==> src/rtl/pin_capt_pkg.sv <==
// Shared types and helpers for the pin_capt capture sequencer.
package pin_capt_pkg;

    localparam int FINE_BITS = 3;
    localparam int CNT_W_DEF = 16;
    localparam int WID_W_DEF = 12;

    typedef enum logic [1:0] {
        IDLE,
        WAIT_RISE,
        WAIT_FALL
    } capt_state_t;

    typedef struct packed {
        logic [CNT_W_DEF+FINE_BITS-1:0] start;
        logic [WID_W_DEF-1:0]           width;
    } pulse_rec_t;

    // Clamp a raw fine-unit difference to the largest value a wid_w-bit field holds.
    function automatic logic [31:0] sat_width(input logic [31:0] diff, input int unsigned wid_w);
        logic [31:0] lim;
        lim = (32'd1 << wid_w) - 32'd1;
        return (diff > lim) ? lim : diff;
    endfunction

endpackage

==> src/rtl/pin_capt_ctrl_fifo.sv <==
// Synchronous show-ahead FIFO with count-based full/empty; a pop frees a slot for a same-cycle push.
module ev_fifo #(
    parameter int WIDTH = 8,
    parameter int DEPTH = 4
) (
    input  logic             clk,
    input  logic             rst,
    input  logic             push,
    input  logic [WIDTH-1:0] wr_data,
    input  logic             pop,
    output logic [WIDTH-1:0] rd_data,
    output logic             empty,
    output logic             full
);
    localparam int AW = $clog2(DEPTH);

    logic [WIDTH-1:0] mem [DEPTH];
    logic [AW-1:0]    wr_ptr;
    logic [AW-1:0]    rd_ptr;
    logic [AW:0]      count;
    logic             do_push;
    logic             do_pop;

    assign empty   = (count == '0);
    assign full    = (count == (AW+1)'(DEPTH));
    assign do_pop  = pop && !empty;
    assign do_push = push && (!full || do_pop);
    assign rd_data = empty ? '0 : mem[rd_ptr];

    always_ff @(posedge clk) begin
        if (rst) begin
            wr_ptr <= '0;
            rd_ptr <= '0;
            count  <= '0;
        end else begin
            if (do_push) begin
                mem[wr_ptr] <= wr_data;
                wr_ptr      <= wr_ptr + 1'b1;
            end
            if (do_pop) begin
                rd_ptr <= rd_ptr + 1'b1;
            end
            if (do_push && !do_pop) begin
                count <= count + 1'b1;
            end else if (do_pop && !do_push) begin
                count <= count - 1'b1;
            end
        end
    end

endmodule

==> src/rtl/pin_capt_ctrl.sv <==
// Capture sequencer: turns pin_capt edge strobes into {start, width} pulse records behind a valid/ready FIFO.
module pin_capt_ctrl
    import pin_capt_pkg::*;
#(
    parameter int CNT_W      = 16,
    parameter int WID_W      = 12,
    parameter int FIFO_DEPTH = 4
) (
    input  logic                   clk300,
    input  logic                   rst,
    input  logic                   arm,
    input  logic                   abort,
    input  logic [7:0]             num_pulses,
    input  logic [WID_W-1:0]       min_width,
    input  logic                   str,
    input  logic                   pin_out,
    input  logic [2:0]             ptime,
    output logic                   ev_valid,
    input  logic                   ev_ready,
    output logic [CNT_W+2:0]       ev_start,
    output logic [WID_W-1:0]       ev_width,
    output logic                   busy,
    output logic                   done,
    output logic                   overflow
);
    localparam int TS_W  = CNT_W + FINE_BITS;
    localparam int REC_W = TS_W + WID_W;

    capt_state_t      state;
    capt_state_t      state_nx;
    logic [CNT_W-1:0] coarse;
    logic [TS_W-1:0]  rise_ts;
    logic [TS_W-1:0]  ts;
    logic [TS_W-1:0]  diff;
    logic [WID_W-1:0] width_c;
    logic [7:0]       num_q;
    logic [7:0]       pcnt;
    logic [WID_W-1:0] minw_q;
    logic             push_q;
    logic             last_q;
    logic [REC_W-1:0] rec_q;
    logic [REC_W-1:0] rd_rec;
    logic             fifo_empty;
    logic             fifo_full;
    logic             pop;
    logic             drop;
    logic             start_run;
    logic             finish;
    logic             rise_take;
    logic             push_take;

    assign ts      = {coarse, ptime};
    assign diff    = ts - rise_ts;
    assign width_c = WID_W'(sat_width(32'(diff), WID_W));

    assign busy     = (state != IDLE);
    assign ev_valid = !fifo_empty;
    assign pop      = ev_valid && ev_ready;
    assign drop     = push_q && fifo_full && !pop;
    assign ev_start = rd_rec[REC_W-1:WID_W];
    assign ev_width = rd_rec[WID_W-1:0];

    always_comb begin
        state_nx  = state;
        start_run = 1'b0;
        rise_take = 1'b0;
        push_take = 1'b0;
        // The record of the final pulse is written one cycle after its falling
        // strobe; the run ends in that write cycle, so busy drops the cycle after.
        finish    = push_q && last_q;
        done      = finish && !abort;
        case (state)
            IDLE: begin
                if (arm) begin
                    start_run = !abort;
                    state_nx  = WAIT_RISE;
                end
            end
            WAIT_RISE: begin
                if (finish) begin
                    state_nx = IDLE;
                end else if (str && pin_out) begin
                    rise_take = 1'b1;
                    state_nx  = WAIT_FALL;
                end
            end
            WAIT_FALL: begin
                if (str && pin_out) begin
                    rise_take = 1'b1;
                end else if (str && !pin_out) begin
                    push_take = (width_c >= minw_q) && !abort;
                    state_nx  = WAIT_RISE;
                end
            end
            default: state_nx = IDLE;
        endcase
        if (abort) begin
            state_nx = IDLE;
        end
    end

    always_ff @(posedge clk300) begin
        if (rst) begin
            state    <= IDLE;
            coarse   <= '0;
            rise_ts  <= '0;
            num_q    <= '0;
            minw_q   <= '0;
            pcnt     <= '0;
            push_q   <= 1'b0;
            last_q   <= 1'b0;
            rec_q    <= '0;
            overflow <= 1'b0;
        end else begin
            state  <= state_nx;
            push_q <= 1'b0;
            last_q <= 1'b0;
            if (start_run) begin
                coarse   <= '0;
                num_q    <= num_pulses;
                minw_q   <= min_width;
                pcnt     <= '0;
                overflow <= 1'b0;
            end else if (busy) begin
                coarse <= coarse + 1'b1;
            end
            if (rise_take) begin
                rise_ts <= ts;
            end
            if (push_take) begin
                push_q <= 1'b1;
                rec_q  <= {rise_ts, width_c};
                pcnt   <= pcnt + 8'd1;
                last_q <= (num_q != 8'd0) && ((pcnt + 8'd1) == num_q);
            end
            if (drop) begin
                overflow <= 1'b1;
            end
        end
    end

    ev_fifo #(
        .WIDTH (REC_W),
        .DEPTH (FIFO_DEPTH)
    ) u_fifo (
        .clk     (clk300),
        .rst     (rst),
        .push    (push_q),
        .wr_data (rec_q),
        .pop     (pop),
        .rd_data (rd_rec),
        .empty   (fifo_empty),
        .full    (fifo_full)
    );

endmodule

==> config.mk <==
export PLATFORM = ihp-sg13g2
export DESIGN_NAME = pin_capt_ctrl
export DESIGN_NICKNAME = d
export VERILOG_FILES = /design/src/rtl/pin_capt_pkg.sv /design/src/rtl/pin_capt_ctrl_fifo.sv /design/src/rtl/pin_capt_ctrl.sv
export SDC_FILE = /design/constraint.sdc
export NUM_CORES = 1
export LEC_CHECK = 0
export BUFFER_PORTS_ARGS = -buffer_cell sg13g2_buf_2
export CAP_MARGIN = 20
export CORE_ASPECT_RATIO = 1.1
export CORE_MARGIN = 24
export CORE_UTILIZATION = 61
export DETAILED_ROUTE_END_ITERATION = 6
export GPL_ROUTABILITY_DRIVEN = 0
export HOLD_SLACK_MARGIN = 0.06
export PLACE_DENSITY = 0.84
export SYNTH_ARGS = -nofsm -noshare
export SYNTH_HDL_FRONTEND = slang
export SYNTH_SLANG_ARGS = --single-unit
==> constraint.sdc <==
create_clock -name clk300 -period 3.7 [get_ports clk300]
set_input_delay 0.74 -clock clk300 [delete_from_list [all_inputs] [get_ports clk300]]
set_output_delay 0.74 -clock clk300 [all_outputs]
set_load 0.1 [all_outputs]
Word-level counts from Yosys, hierarchy flattened
Memory sizes are Yosys's and may differ from the RTL's. A register that Yosys moved wholly into a read port is not among the register bits.
Cells that the tools add are included.
{ "totals": {"elab_cells": 92, "out_inout_bits": 35, "inputBits": 30, "mem_count": 1, "romBits": 0, "regBits": 106, "latchBits": 0, "ramBits": 124} }
{ "memory_table": {"columns": ["memory", "words", "width", "read_ports", "rd_clocked_by_memory_dff", "wr", "line", "source"], "rows": [
  ["u_fifo.mem", 4, 31, 1, 1, 1, "pin_capt_ctrl_fifo.sv:17", "logic [WIDTH-1:0] mem [DEPTH];"]
]} }
{ "op_classes": {"magnitude_cmp": 2, "n_reduce_logical": 32, "div_mod_pow": 0, "n_addsub": 7, "n_eq_ne": 8, "n_shift": 0, "n_mul": 0, "muxes": 28, "n_bitwise": 1} }
{ "op_table": {"columns": ["operator", "n"], "rows": [
  ["$mux W31", 1],
  ["$gt A19 B12 Y1 const B", 1],
  ["$sub A19 B19 Y19", 1],
  ["$add A16 B1 Y16 const B", 1],
  ["$mux W8", 2],
  ["$mux W2", 7],
  ["$logic_and A1 B1 Y1", 13],
  ["$mux W1", 13],
  ["$ge A12 B12 Y1", 1],
  ["$mux W12", 1],
  ["$add A8 B1 Y8 const B", 1],
  ["$eq A8 B8 Y1", 1],
  ["$reduce_bool A2 Y1", 4],
  ["$reduce_bool A8 Y1", 1],
  ["$logic_not A1 Y1", 7],
  ["$mux W3", 2],
  ["$ne A2 B2 Y1 const B", 3],
  ["$pmux W2 S3", 1],
  ["$reduce_or A2 Y1", 3],
  ["$add A2 B1 Y2 const B", 2],
  ["$reduce_and A4 Y1", 1],
  ["$add A3 B1 Y3 const B", 1],
  ["$eq A3 B3 Y1 const B", 1],
  ["$logic_not A3 Y1", 1],
  ["other kinds (8)", 8]
]} }

Logic depth before layout (Yosys ltp)
Gate-level depths: netlist of run 1.
{ "logic_depth": {"word_depth": 10, "depth_mapped": 20, "depth_no_buf": 14} }

Cells and area by module
Synthesis of run 1 repeated with hierarchy kept, for this count alone.
{ "unflattened": {"hier_cells": 1160, "hier_area_um2": 22275.0} }
{ "by_module_without_submodules": {"columns": ["mod", "n_inst", "area_per_inst_um2", "seq_area_each_um2", "cells_each"], "rows": [
  ["ev_fifo", 1, 11234.8, 6515.5, 397],
  ["pin_capt_ctrl", 1, 11040.3, 4849.9, 763]
]} }

Worst setup path after synthesis of run 1
OpenSTA, ideal clock, no wires.
{ "synth_path": {"kind": "input-to-reg", "startpoint": "input port ptime[2]", "endpoint": "register last_q", "arrival_ns": 2.777, "setup_slack_ns": 0.803, "n_path_buf": 3, "required_ns": 3.580, "setup_ns": 0.120, "stages": 17, "path_cell_list": "nand2b_1 and2_1 a221oi_1 buf_4 nor3_2 o21ai_1 a21oi_2 a221oi_1 mux2_2 a221oi_1 a221oi_1 or3_1 a22oi_1 buf_4 buf_16 nor2b_2 and4_1"} }
{ "synth_between": {"elab_chain_cells": 10} }
{ "synth_lines": {"columns": ["item", "line", "source"], "rows": [
  ["start: declaration", "pin_capt_ctrl.sv:17", "input logic [2:0] ptime,"],
  ["$sub A19 B19 Y19 *", "pin_capt_ctrl.sv:53", "assign diff = ts - rise_ts;"],
  ["$gt A19 B12 Y1", "pin_capt_pkg.sv:23", "return (diff > lim) ? lim : diff;"],
  ["$mux W12 *", "pin_capt_pkg.sv:23", null],
  ["$ge A12 B12 Y1 *", "pin_capt_ctrl.sv:91", "push_take = (width_c >= minw_q) && !abort;"],
  ["$logic_and A1 B1 Y1 *", "pin_capt_ctrl.sv:91", null],
  ["$mux W1 *", "pin_capt_ctrl.sv:90", "end else if (str && !pin_out) begin"],
  ["$mux W1 *", "pin_capt_ctrl.sv:88", "if (str && pin_out) begin"],
  ["$mux W1 *", "pin_capt_ctrl.sv:72", "case (state)"],
  ["$not A1 Y1 (no line) *", null, null],
  ["$reduce_or A2 Y1 (no line) *", null, null],
  ["end signal: assignment", "pin_capt_ctrl.sv:134", "last_q <= (num_q != 8'd0) && ((pcnt + 8'd1) == num_q);"],
  ["end: declaration", "pin_capt_ctrl.sv:40", "logic last_q;"]
]} }
Mark *: on every way between the ends. The rest lies on a longest branch, timed or not.
A chain may end at the register's enable or synchronous reset.

Final worst setup path of run 1
{ "layout_path": {"startpoint": "input port ptime[2]", "endpoint": "register rec_q[26]"} }
{ "layout_between": {"elab_chain_cells": 8} }
{ "layout_lines": {"columns": ["item", "line", "source"], "rows": [
  ["$sub A19 B19 Y19 *", "pin_capt_ctrl.sv:53", null],
  ["$gt A19 B12 Y1", "pin_capt_pkg.sv:23", null],
  ["$mux W12 *", "pin_capt_pkg.sv:23", null],
  ["$ge A12 B12 Y1 *", "pin_capt_ctrl.sv:91", null],
  ["$logic_and A1 B1 Y1 *", "pin_capt_ctrl.sv:91", null],
  ["$mux W1 *", "pin_capt_ctrl.sv:90", null],
  ["$mux W1 *", "pin_capt_ctrl.sv:88", null],
  ["$mux W1 *", "pin_capt_ctrl.sv:72", null],
  ["end signal: assignment", "pin_capt_ctrl.sv:132", "rec_q <= {rise_ts, width_c};"],
  ["end: declaration", "pin_capt_ctrl.sv:41", "logic [REC_W-1:0] rec_q;"]
]} }
Marks and branches as above.

==> results.md, run 1 <==
* Status: finished clean
* Tapcells at 0
* Routed length on Metal2 at 20810 um
* Reg2reg path depth at 16
* Clk sinks at around 230
* Ports at 65
* Clk pwr share at 37.8%
* RSZ-0062 raised after global routing: no
* Worst hold path class: flip-flop to flip-flop
* Hold Crit Depth at 2
* Leak Pwr at a little under 800 nW
* Die ar. at 0.05684 mm2
* First-pass GRT wire length at 61060 um
* Vias in the first global route at between 9000 and 10000
* Int Power at 4.881 mW
* Num CTS Buffers at 38
* Row Count at 52
* Final setup violation count at 0
* Yosys Warn Count at 1
* Period utilization at approximately 91%
* Area added between synthesis and finish at 16.51%
* Worst Hold End: overflow
* GR peak layer: Metal2
* Reg power frac at 60.1%
* Cell Area, Synth at 0.02210 mm2
* Post-Syn Area per Cell at 18.93 um2
* Overall power at 5.691 mW
* Worst slack, placed at around 0.079 ns
* PwrDens at between 200 and 250 mW/mm2
* Starting Density at between 60% and 70%
* Post-CTS Setup Repair Bufs at 0
* Clock root buffer: buf_8
* H-tree depth at 3
* Reg2reg end: rec_q[26]
* Worst EP arrival at about 3.5 ns
* Grt Metal3 use at a little over an eighth
* Top-area cell type share of the netlist area at a little over 50%
* Ant diodes at 0
* Core area at about 0.036 mm2
* CTS Hold Bufs at 0
* GRT Overall Usage at under 10%
* Die H at approximately 250 um
* Hold slack at 0.3097 ns
* VDD IR max at around 12 mV
* Remaining Overflow, GRT at 0
* CP startpoint kind: input pin
* Die Wd at 229.5 um
* Worst-path clk slew at approximately 0.020 ns
* R2R setup slack at ~0.57 ns
* Post-Syn Instances at around 1200
* Min-delay src: overflow
* Routed len/inst at about 26 um
* Worst-Margin Slew at roughly 0.52 ns
* Final Hold Fails at 0
* Setup crit start: ptime[2]
* Gate power share at ~2.1%
* Max-slew headroom at between 70 and 80%
* Max Cap Viol at 0
* DR vias/cell at between 5 and 6
* Fraction of layout cells with a size suffix above 1 at 8.361%
* Crit end category: flip-flop
* Clock Tree Buf Depth at 3
* Clock insertion delay at the later pin of the skew report at 0.29 ns
* Initial antenna violation count at 0
* Total Wirelength at 38420 um
* Final worst setup slack at 0.3442 ns
* Top post-synthesis cells by area: dfrbpq_1 51%, mux2_1 10%, mux4_1 5.5%
* Input/output buffers at 64
* WL Metal4 at around 1400 um
* Synth cell types at 40
* Classification of the worst setup path: input pin to flip-flop
* Top-count cell post-synth: dfrbpq_1
* Initial DRC Count at between 600 and 700
* Commonest cells in the netlist: 232 x dfrbpq_1, 136 x nand2_1, 124 x mux2_1
* Routed via count at between 8000 and 9000
* Switching Fraction at between 10% and 20%
* Metal4 GRT Util at less than 1%
* Layout Nets at 1524
* Post-detail-place hpwl at between 20000 and 30000 um
* Critical Path RT at around 3.9 ns
* TritonCTS clock tree: built
* Final Slew Violations at 0
* Routed Antenna Nets at 0
* Max-fanout violation count at 0
* Synth Register Bits at about 230
* Highest net fanout along the worst path at 8
* GRT Metal2 Usage at a little under a quarter
* Net switching power at 809.9 uW
* Largest net degree at the start of global routing at 9
* Clock Skew at about 0.0055 ns
* Ys flop type: dfrbpq_1
* Drc violations at 0
* Setup total negative slack at 0 ns
* Tmin final at 3.356 ns
* WL Metal3 at about 16000 um
* Post-cts sizing count at 0
* Sequential element share of the synthesized area at a little over 50%
* Worst r2r src: rise_ts[0]
* Fmax at roughly 0.3 GHz
* DRT Pass-1 Iters at 5
* Leading area contributor after synthesis: dfrbpq_1
[power by group through the flow]
stage | Clock (mW) | Sequential [mW] | Combinational [mW]
final | 2.15 | 3.42 | 0.119
after global routing | 2.26 | 3.42 | 0.134
after CTS | 2.17 | 3.42 | 0.112
after detailed placement | 0 | 3.45 | 0.111
after global placement | 0 | 3.45 | 0.109
after floorplan | 0 | 3.44 | 0.0835
[state kept, by name, summed over array words and instances (netlist names), named ones only]
name,cells
u_fifo.mem,124
rec_q,31
rise_ts,19
coarse,16
minw_q,12
num_q,8
pcnt,8
u_fifo.count,3
state,2
u_fifo.rd_ptr,2
u_fifo.wr_ptr,2
last_q,1
overflow,1
push_q,1
[cells in the final DEF, fill, tap and decap left out, drive strengths merged]
cell type | synthesis | final
a21o | 7 | 7
a21oi | 93 | 93
a221oi | 9 | 9
a22oi | 9 | 9
and2 | 14 | 14
and3 | 13 | 13
and4 | 4 | 4
buf | 95 | 191
dfrbpq | 232 | 232
inv | 24 | 24
mux2 | 126 | 126
mux4 | 32 | 32
nand2 | 136 | 136
nand2b | 49 | 49
nand3 | 22 | 22
nand3b | 11 | 11
nand4 | 5 | 5
nor2 | 73 | 73
nor2b | 62 | 62
nor3 | 34 | 34
nor4 | 6 | 6
o21ai | 45 | 45
or2 | 7 | 7
or3 | 7 | 7
or4 | 2 | 2
tiehi | 1 | 232
xnor2 | 30 | 30
xor2 | 20 | 20
[per-stage QoR]
stage                     cells  instance area, um2  utilization [%]
after floorplan            1399               23780                -
after global placement     1454               24090            67.55
after detailed placement   1454               24090            67.55
after CTS                  1495               25750            72.21
after global routing       1495               25750            72.21
final                      1495               25750            72.21
[routing by layer]
layer | share of wire [%] | vias up
Metal4 | 3.6 | 0
Metal5 | 0 | -
Metal1 | - | 4650
Metal3 | 42 | 192
Metal2 | 54 | 4021
[how the worst max path moves through the flow]
stage | end | cells past startpoint | slack, ns
6_report | rec_q[26] | 17 | 0.34
5_1_grt | rec_q[26] | 17 | 0.09
4_1_cts | rec_q[26] | 17 | 0.39
3_5_place_dp | rec_q[28] | 17 | 0.08
3_3_place_gp | rec_q[26] | 17 | 0.22
2_1_floorplan | last_q | 17 | 0.80
[critical path, stage by stage]
cell and delay, ns:
buf_2 0.08, nand2b_1 0.12, and2_1 0.13, a221oi_1 0.37
nor3_2 0.15, o21ai_1 0.15, a21oi_2 0.10, a221oi_1 0.23
mux2_2 0.25, a221oi_1 0.21, a221oi_1 0.08, or3_1 0.15
a22oi_1 0.20, buf_1 0.21, buf_1 0.18, nand2b_1 0.11
a21oi_1 0.06
[cell families after synthesis]
family,after synthesis,synth area share [%]
AO/OA/AOI/OAI,163,7.205
multiplexers,158,15.87
flip-flops,232,51.42
AND/OR/NAND/NOR,445,17.47
other,1,0.03283
XOR/XNOR,50,3.283
buffers and inverters,119,4.720
[final cells by class]
cell class / instances / area [um2]
sequential: 232 / 11370
inverter: 24 / 130.6
multi-input combinational: 816 / 9689
timing repair buffer: 150 / 1221
tie: 232 / 1684
fill: 1512 / 9910
clock buffer: 41 / 1664
No activity file was read; power rests on OpenSTA's default activity.
==> run 2: changes to the inputs <==
--- a/config.mk
+++ b/config.mk
@@ -10,9 +10,9 @@
 export CORE_ASPECT_RATIO = 1.1
 export CORE_MARGIN = 24
-export CORE_UTILIZATION = 61
+export CORE_UTILIZATION = 35
 export DETAILED_ROUTE_END_ITERATION = 6
 export GPL_ROUTABILITY_DRIVEN = 0
 export HOLD_SLACK_MARGIN = 0.06
-export PLACE_DENSITY = 0.84
+export PLACE_DENSITY = 0.54
 export SYNTH_ARGS = -nofsm -noshare
 export SYNTH_HDL_FRONTEND = slang
==> constraint.sdc (replaced) <==
create_clock -name clk300 -period 3.7 [get_ports clk300]
set_input_delay 0.185 -clock clk300 [delete_from_list [all_inputs] [get_ports clk300]]
set_output_delay 0.185 -clock clk300 [all_outputs]
set_load 0.1 [all_outputs]
==> results.md, run 2 (same netlist as run 1, synthesis figures left out) <==
* Critical Path RT at 3.87 ns (about the same)
* Worst r2r src: rise_ts[0]
* Int Power at 4.893 mW (+0.24%)
* Routed Antenna Nets at 0 (unchanged)
* Tmin final at 3.270 ns (-0.08585 ns)
* Reg2reg end: rec_q[11]
* Area added between synthesis and finish at 17.84%
* Post-detail-place hpwl at 29880 um (+5.5%)
* Starting Density at 35.38% (-27 points)
* DRT Pass-1 Iters at 4 (-1)
* Net switching power at 846.7 uW (+4.5%)
* Max-fanout violation count at 0 (unchanged)
* Leak Pwr at 2398 nW (+210%)
* Post-CTS Setup Repair Bufs at 0 (unchanged)
* Status: finished clean
* Largest registers: u_fifo.mem (124), rec_q (31), rise_ts (19)
* Post-cts sizing count at 0 (unchanged)
* Min-delay src: min_width[11]
* Highest net fanout along the worst path at 8 (unchanged)
* Hold slack at 0.09380 ns (-0.2159 ns)
* Worst-path clk slew at 0.03 ns (about the same)
* Vias in the first global route at 9151 (-0.17%)
* Routed via count at 8519 (-3.9%)
* R2R setup slack at 0.49 ns (-0.08 ns)
* Most frequent cells in the layout: 232 x dfrbpq_1, 232 x tiehi, 136 x nand2_1, 124 x mux2_1, 89 x a21oi_1
* Final setup violation count at 0 (unchanged)
* DR vias/cell at 5.642 (-4.8%)
* Crit end category: flip-flop
* Die Wd at 287.6 um (+25%)
* First-pass GRT wire length at 60800 um (-0.42%)
* Largest reg by FF count: u_fifo.mem
* Clk sinks at 232 (unchanged)
* Worst Hold End: minw_q[11]
* Tapcells at 0 (unchanged)
* Worst-Margin Slew at 0.7898 ns (+0.2682 ns)
* Die H at 311.6 um (+26%)
* Layout Nets at 1539 (+0.98%)
* Row Count at 69 (+33%)
* GRT Overall Usage at 5.732% (-3.3 points)
* Hold Crit Depth at 3 (+1)
* Max reg flops at 124 (unchanged)
* Classification of the worst setup path: input pin to flip-flop
* Clk pwr share at 38.2% (+0.4 points)
* H-tree depth at 3 (unchanged)
* Final Hold Fails at 0 (unchanged)
* Core area at 0.06247 mm2 (+75%)
* Fill count at 3806 (+150%)
* PwrDens at 220.4 mW/mm2 (-0.26%)
* Drc violations at 0 (unchanged)
* Die ar. at 0.08961 mm2 (+58%)
* VDD IR max at 2.118 mV (-83%)
* CP startpoint kind: input pin
* Clock Skew at 0.01252 ns (+0.007007 ns)
* Overall power at 5.742 mW (+0.88%)
* Fmax at 0.3058 GHz (+2.6%)
* Worst EP arrival at 3.44 ns (-0.08 ns)
* Clock root buffer: buf_8
* Clock Tree Buf Depth at 3 (unchanged)
* Switching Fraction at 14.75% (+0.52 points)
* Largest net degree at the start of global routing at 9 (unchanged)
* CTS Hold Bufs at 19 (+19)
* Initial antenna violation count at 0 (unchanged)
* Period utilization at 88.38% (-2.3 points)
* Total Wirelength at 39110 um (+1.8%)
* Initial DRC Count at 385 (-39%)
* Reg power frac at 59.6% (-0.5 points)
* Num CTS Buffers at 38 (unchanged)
* Fraction of layout cells with a size suffix above 1 at 8.013% (-0.35 points)
* Max Cap Viol at 0 (unchanged)
* Setup crit start: ptime[0]
* Reg2reg path depth at 17 (+1)
* Gate power share at 2.3% (+0.2 points)
* Remaining Overflow, GRT at 0 (unchanged)
* Input/output buffers at 64 (unchanged)
* Final Slew Violations at 0 (unchanged)
* Ant diodes at 0 (unchanged)
* Worst hold path class: input pin to flip-flop
* Clock insertion delay at the later pin of the skew report at 0.30 ns (about the same)
* Routed len/inst at 25.90 um (+0.79%)
* Ports at 65 (unchanged)
* RSZ-0062 raised after global routing: no
* Layout Utilization at 41.70% (-31 points)
* TritonCTS clock tree: built
* Max-slew headroom at 68.50% (-11 points)
* Setup total negative slack at 0 ns (unchanged)
## run 2: changes by cell type in the layout (fill, tap and decap cells not counted)
cell,before,now
buf_1,80,77
buf_2,69,66
buf_4,1,0
dlygate4sd3_1,0,22
## run 2: how the worst max path moves through the flow
stage	to	slack, ns	cells past startpoint
final	rec_q[11]	0.43	19
after global routing	rec_q[29]	0.20	20
after CTS	rec_q[8]	0.47	19
after detailed placement	rec_q[8]	0.54	17
after global placement	last_q	0.62	17
after floorplan	last_q	1.29	17
## run 2: cell type report
type | count | area (um2) | area share (%)
clock buffers | 41 | 1664 | 6.387
inverters | 24 | 130.6 | 0.5015
multi-input cells | 816 | 9689 | 37.19
flip-flops and latches | 232 | 11370 | 43.63
tie cells | 232 | 1684 | 6.464
repair buffers | 165 | 1517 | 5.823
## run 2: per-stage QoR
step / worst slack [ns] / cell area (um2) / instances
floorplan: 1.294 / 23780 / 1399
global placement: 0.6244 / 24030 / 1447
detailed placement: 0.5391 / 24030 / 1447
CTS: 0.4743 / 26000 / 1507
global route: 0.1952 / 26050 / 1510
finish: 0.4301 / 26050 / 1510
## run 2: critical path, stage by stage
cell           delay, ns
dlygate4sd3_1       0.37
buf_2               0.10
nor2b_2             0.11
a21oi_2             0.15
a221oi_1            0.41
nor3_2              0.16
o21ai_1             0.14
a21oi_2             0.10
a221oi_1            0.23
mux2_2              0.25
a221oi_1            0.21
a221oi_1            0.07
or3_1               0.14
a22oi_1             0.13
buf_1               0.17
buf_1               0.16
buf_1               0.17
nor2_1              0.06
nor3_1              0.10
## run 2: metal layers
metal	part of all wire [%]	wire (um)	up-vias	GRT usage, %
Metal1	-	-	4672	-
Metal3	47	18230	75	9.848
Metal4	1.6	641	0	0.09908
Metal2	52	20240	3772	13.27
Metal5	0	0	-	0
## run 2: power by group through the flow
stage | Sequential, mW | Combinational, mW | Clock, mW
2_1_floorplan | 3.44 | 0.0835 | 0
5_1_grt | 3.42 | 0.149 | 2.33
6_report | 3.42 | 0.130 | 2.19
3_5_place_dp | 3.45 | 0.113 | 0
3_3_place_gp | 3.45 | 0.112 | 0
4_1_cts | 3.42 | 0.126 | 2.23
==> run 3: changes to the inputs <==
Settings changed: REMOVE_ABC_BUFFERS from default to 1.
==> results.md, run 3 (same netlist as run 1, synthesis figures left out) <==
* CP startpoint kind: input pin
* Max reg flops at 124 (unchanged)
* RSZ-0062 raised after global routing: no
* DR vias/cell at 5.571 (-1.2%)
* Tapcells at 0 (unchanged)
* Worst hold path class: input pin to flip-flop
* Worst r2r src: rise_ts[0]
* Highest net fanout along the worst path at 8 (unchanged)
* H-tree depth at 3 (unchanged)
* Clock root buffer: buf_8
* Routed len/inst at 24.98 um (-3.6%)
* Worst-path clk slew at 0.03 ns (about the same)
* Reg2reg end: rec_q[7]
* Tmin final at 3.259 ns (-0.01063 ns)
* Initial antenna violation count at 0 (unchanged)
* PwrDens at 219.8 mW/mm2 (-0.30%)
* Largest registers: u_fifo.mem (124), rec_q (31), rise_ts (19)
* Core area at 0.06247 mm2 (unchanged)
* Post-cts sizing count at 0 (unchanged)
* Max-fanout violation count at 0 (unchanged)
* Most frequent cells in the layout: 232 x dfrbpq_1, 232 x tiehi, 136 x nand2_1, 124 x mux2_1, 89 x a21oi_1
* Routed via count at 8446 (-0.86%)
* Fmax at 0.3068 GHz (+0.33%)
* Worst Hold End: minw_q[1]
* Total Wirelength at 37870 um (-3.2%)
* Largest reg by FF count: u_fifo.mem
* Area added between synthesis and finish at 17.96% (about the same)
* Ant diodes at 0 (unchanged)
* Final setup violation count at 0 (unchanged)
* CTS Hold Bufs at 16 (-3)
* Classification of the worst setup path: input pin to flip-flop
* Clk sinks at 232 (unchanged)
* Input/output buffers at 64 (unchanged)
* Critical Path RT at 3.85 ns (-0.02 ns)
* R2R setup slack at 0.52 ns (+0.03 ns)
* Area after DPL at 0.02410 mm2 (+0.31%)
* Post-detail-place hpwl at 29350 um (-1.8%)
* TritonCTS clock tree: built
* Clock insertion delay at the later pin of the skew report at 0.30 ns (about the same)
* Setup total negative slack at 0 ns (unchanged)
* Max-slew headroom at 65.78% (-2.7 points)
* Reg2reg path depth at 17 (unchanged)
* Crit end category: flip-flop
* Remaining Overflow, GRT at 0 (unchanged)
* Clock Tree Buf Depth at 3 (unchanged)
* Layout Nets at 1545 (+0.39%)
* Row Count at 69 (unchanged)
* Die Wd at 287.6 um (unchanged)
* DRT Pass-1 Iters at 4 (unchanged)
* Drc violations at 0 (unchanged)
* Ports at 65 (unchanged)
* Fill count at 3775 (-0.81%)
* Fraction of layout cells with a size suffix above 1 at 8.311% (+0.30 points)
* First-pass GRT wire length at 59890 um (-1.5%)
* VDD IR max at 4.095 mV (+93%)
* Period utilization at 88.09% (-0.29 points)
* Final Hold Fails at 0 (unchanged)
* Vias in the first global route at 8995 (-1.7%)
* GRT Overall Usage at 5.608% (-0.12 points)
* Hold Crit Depth at 3 (unchanged)
* Num CTS Buffers at 38 (unchanged)
* Largest net degree at the start of global routing at 9 (unchanged)
* Worst-Margin Slew at 0.8581 ns (+0.06829 ns)
* Post-CTS Setup Repair Bufs at 0 (unchanged)
* Worst EP arrival at 3.41 ns (-0.03 ns)
* Clock Skew at 0.01234 ns (-0.0001850 ns)
* Min-delay src: min_width[1]
* Routed Antenna Nets at 0 (unchanged)
* Starting Density at 35.38% (unchanged)
* Die ar. at 0.08961 mm2 (unchanged)
* Status: finished clean
* Leak Pwr at 2403 nW (+0.21%)
* Post-route cell area at 0.02607 mm2 (about the same)
* Die H at 311.6 um (unchanged)
* Max Cap Viol at 0 (unchanged)
* Final Slew Violations at 0 (unchanged)
* Initial DRC Count at 300 (-22%)
run 3: report_power, final:
| group | total [mW] | switching, mW | internal [mW] |
|---|---|---|---|
| Clock | 2.18 | 0.747 | 1.43 |
| Sequential | 3.42 | 0.00727 | 3.41 |
| Combinational | 0.128 | 0.0823 | 0.0461 |
| Total | 5.73 | 0.837 | 4.89 |
run 3: worst max-delay path, stage by stage:
cell and delay [ns]:
dlygate4sd3_1 0.38, buf_2 0.10, nor2b_2 0.07, a21oi_2 0.15, a221oi_1 0.41, nor3_2 0.16, o21ai_1 0.15, a21oi_2 0.10
a221oi_1 0.23, mux2_2 0.25, a221oi_1 0.21, a221oi_1 0.08, or3_1 0.14, a22oi_1 0.21, buf_2 0.19, buf_1 0.14
buf_1 0.13, nor2_1 0.05, nor3_1 0.10
run 3: area by class of cell:
type                            count  area (um2)  share of cell area [%]
Sequential cell                   232       11370                   43.59
Multi-Input combinational cell    816        9689                   37.16
Tie cell                          232        1684                   6.457
Clock buffer                       41        1664                   6.381
Timing Repair Buffer              171        1542                   5.915
Inverter                           24       130.6                  0.5010
run 3: how the worst max path moves through the flow:
stage	startpoint	endpoint	slack (ns)	depth (start not counted)
floorplan	rise_ts[0]	last_q	-0.05	14
global placement	ptime[0]	rec_q[28]	0.65	18
detailed placement	rise_ts[0]	rec_q[28]	0.51	17
CTS	rise_ts[0]	rec_q[28]	0.49	17
global route	ptime[0]	rec_q[28]	0.14	20
finish	ptime[0]	rec_q[7]	0.44	19
run 3: metal layers:
layer	track usage [%]	wire length [um]	up-vias
Metal1	-	-	4693
Metal2	13.31	19940	3685
Metal3	9.447	17170	68
Metal4	0.004718	759	0
Metal5	0	0	-
run 3: metrics by stage:
stage	util (%)	power (mW)	setup slack (ns)	instances	hold slack (ns)
6_report	41.74	5.730	0.4407	1516	0.08336
5_1_grt	41.74	5.881	0.1353	1516	0.06569
4_1_cts	41.66	5.759	0.4946	1513	0.06229
3_5_place_dp	38.58	3.562	0.5146	1456	0.3028
3_3_place_gp	38.58	3.561	0.6462	1456	0.2899
2_1_floorplan	-	3.516	-0.05162	1304	0.2377
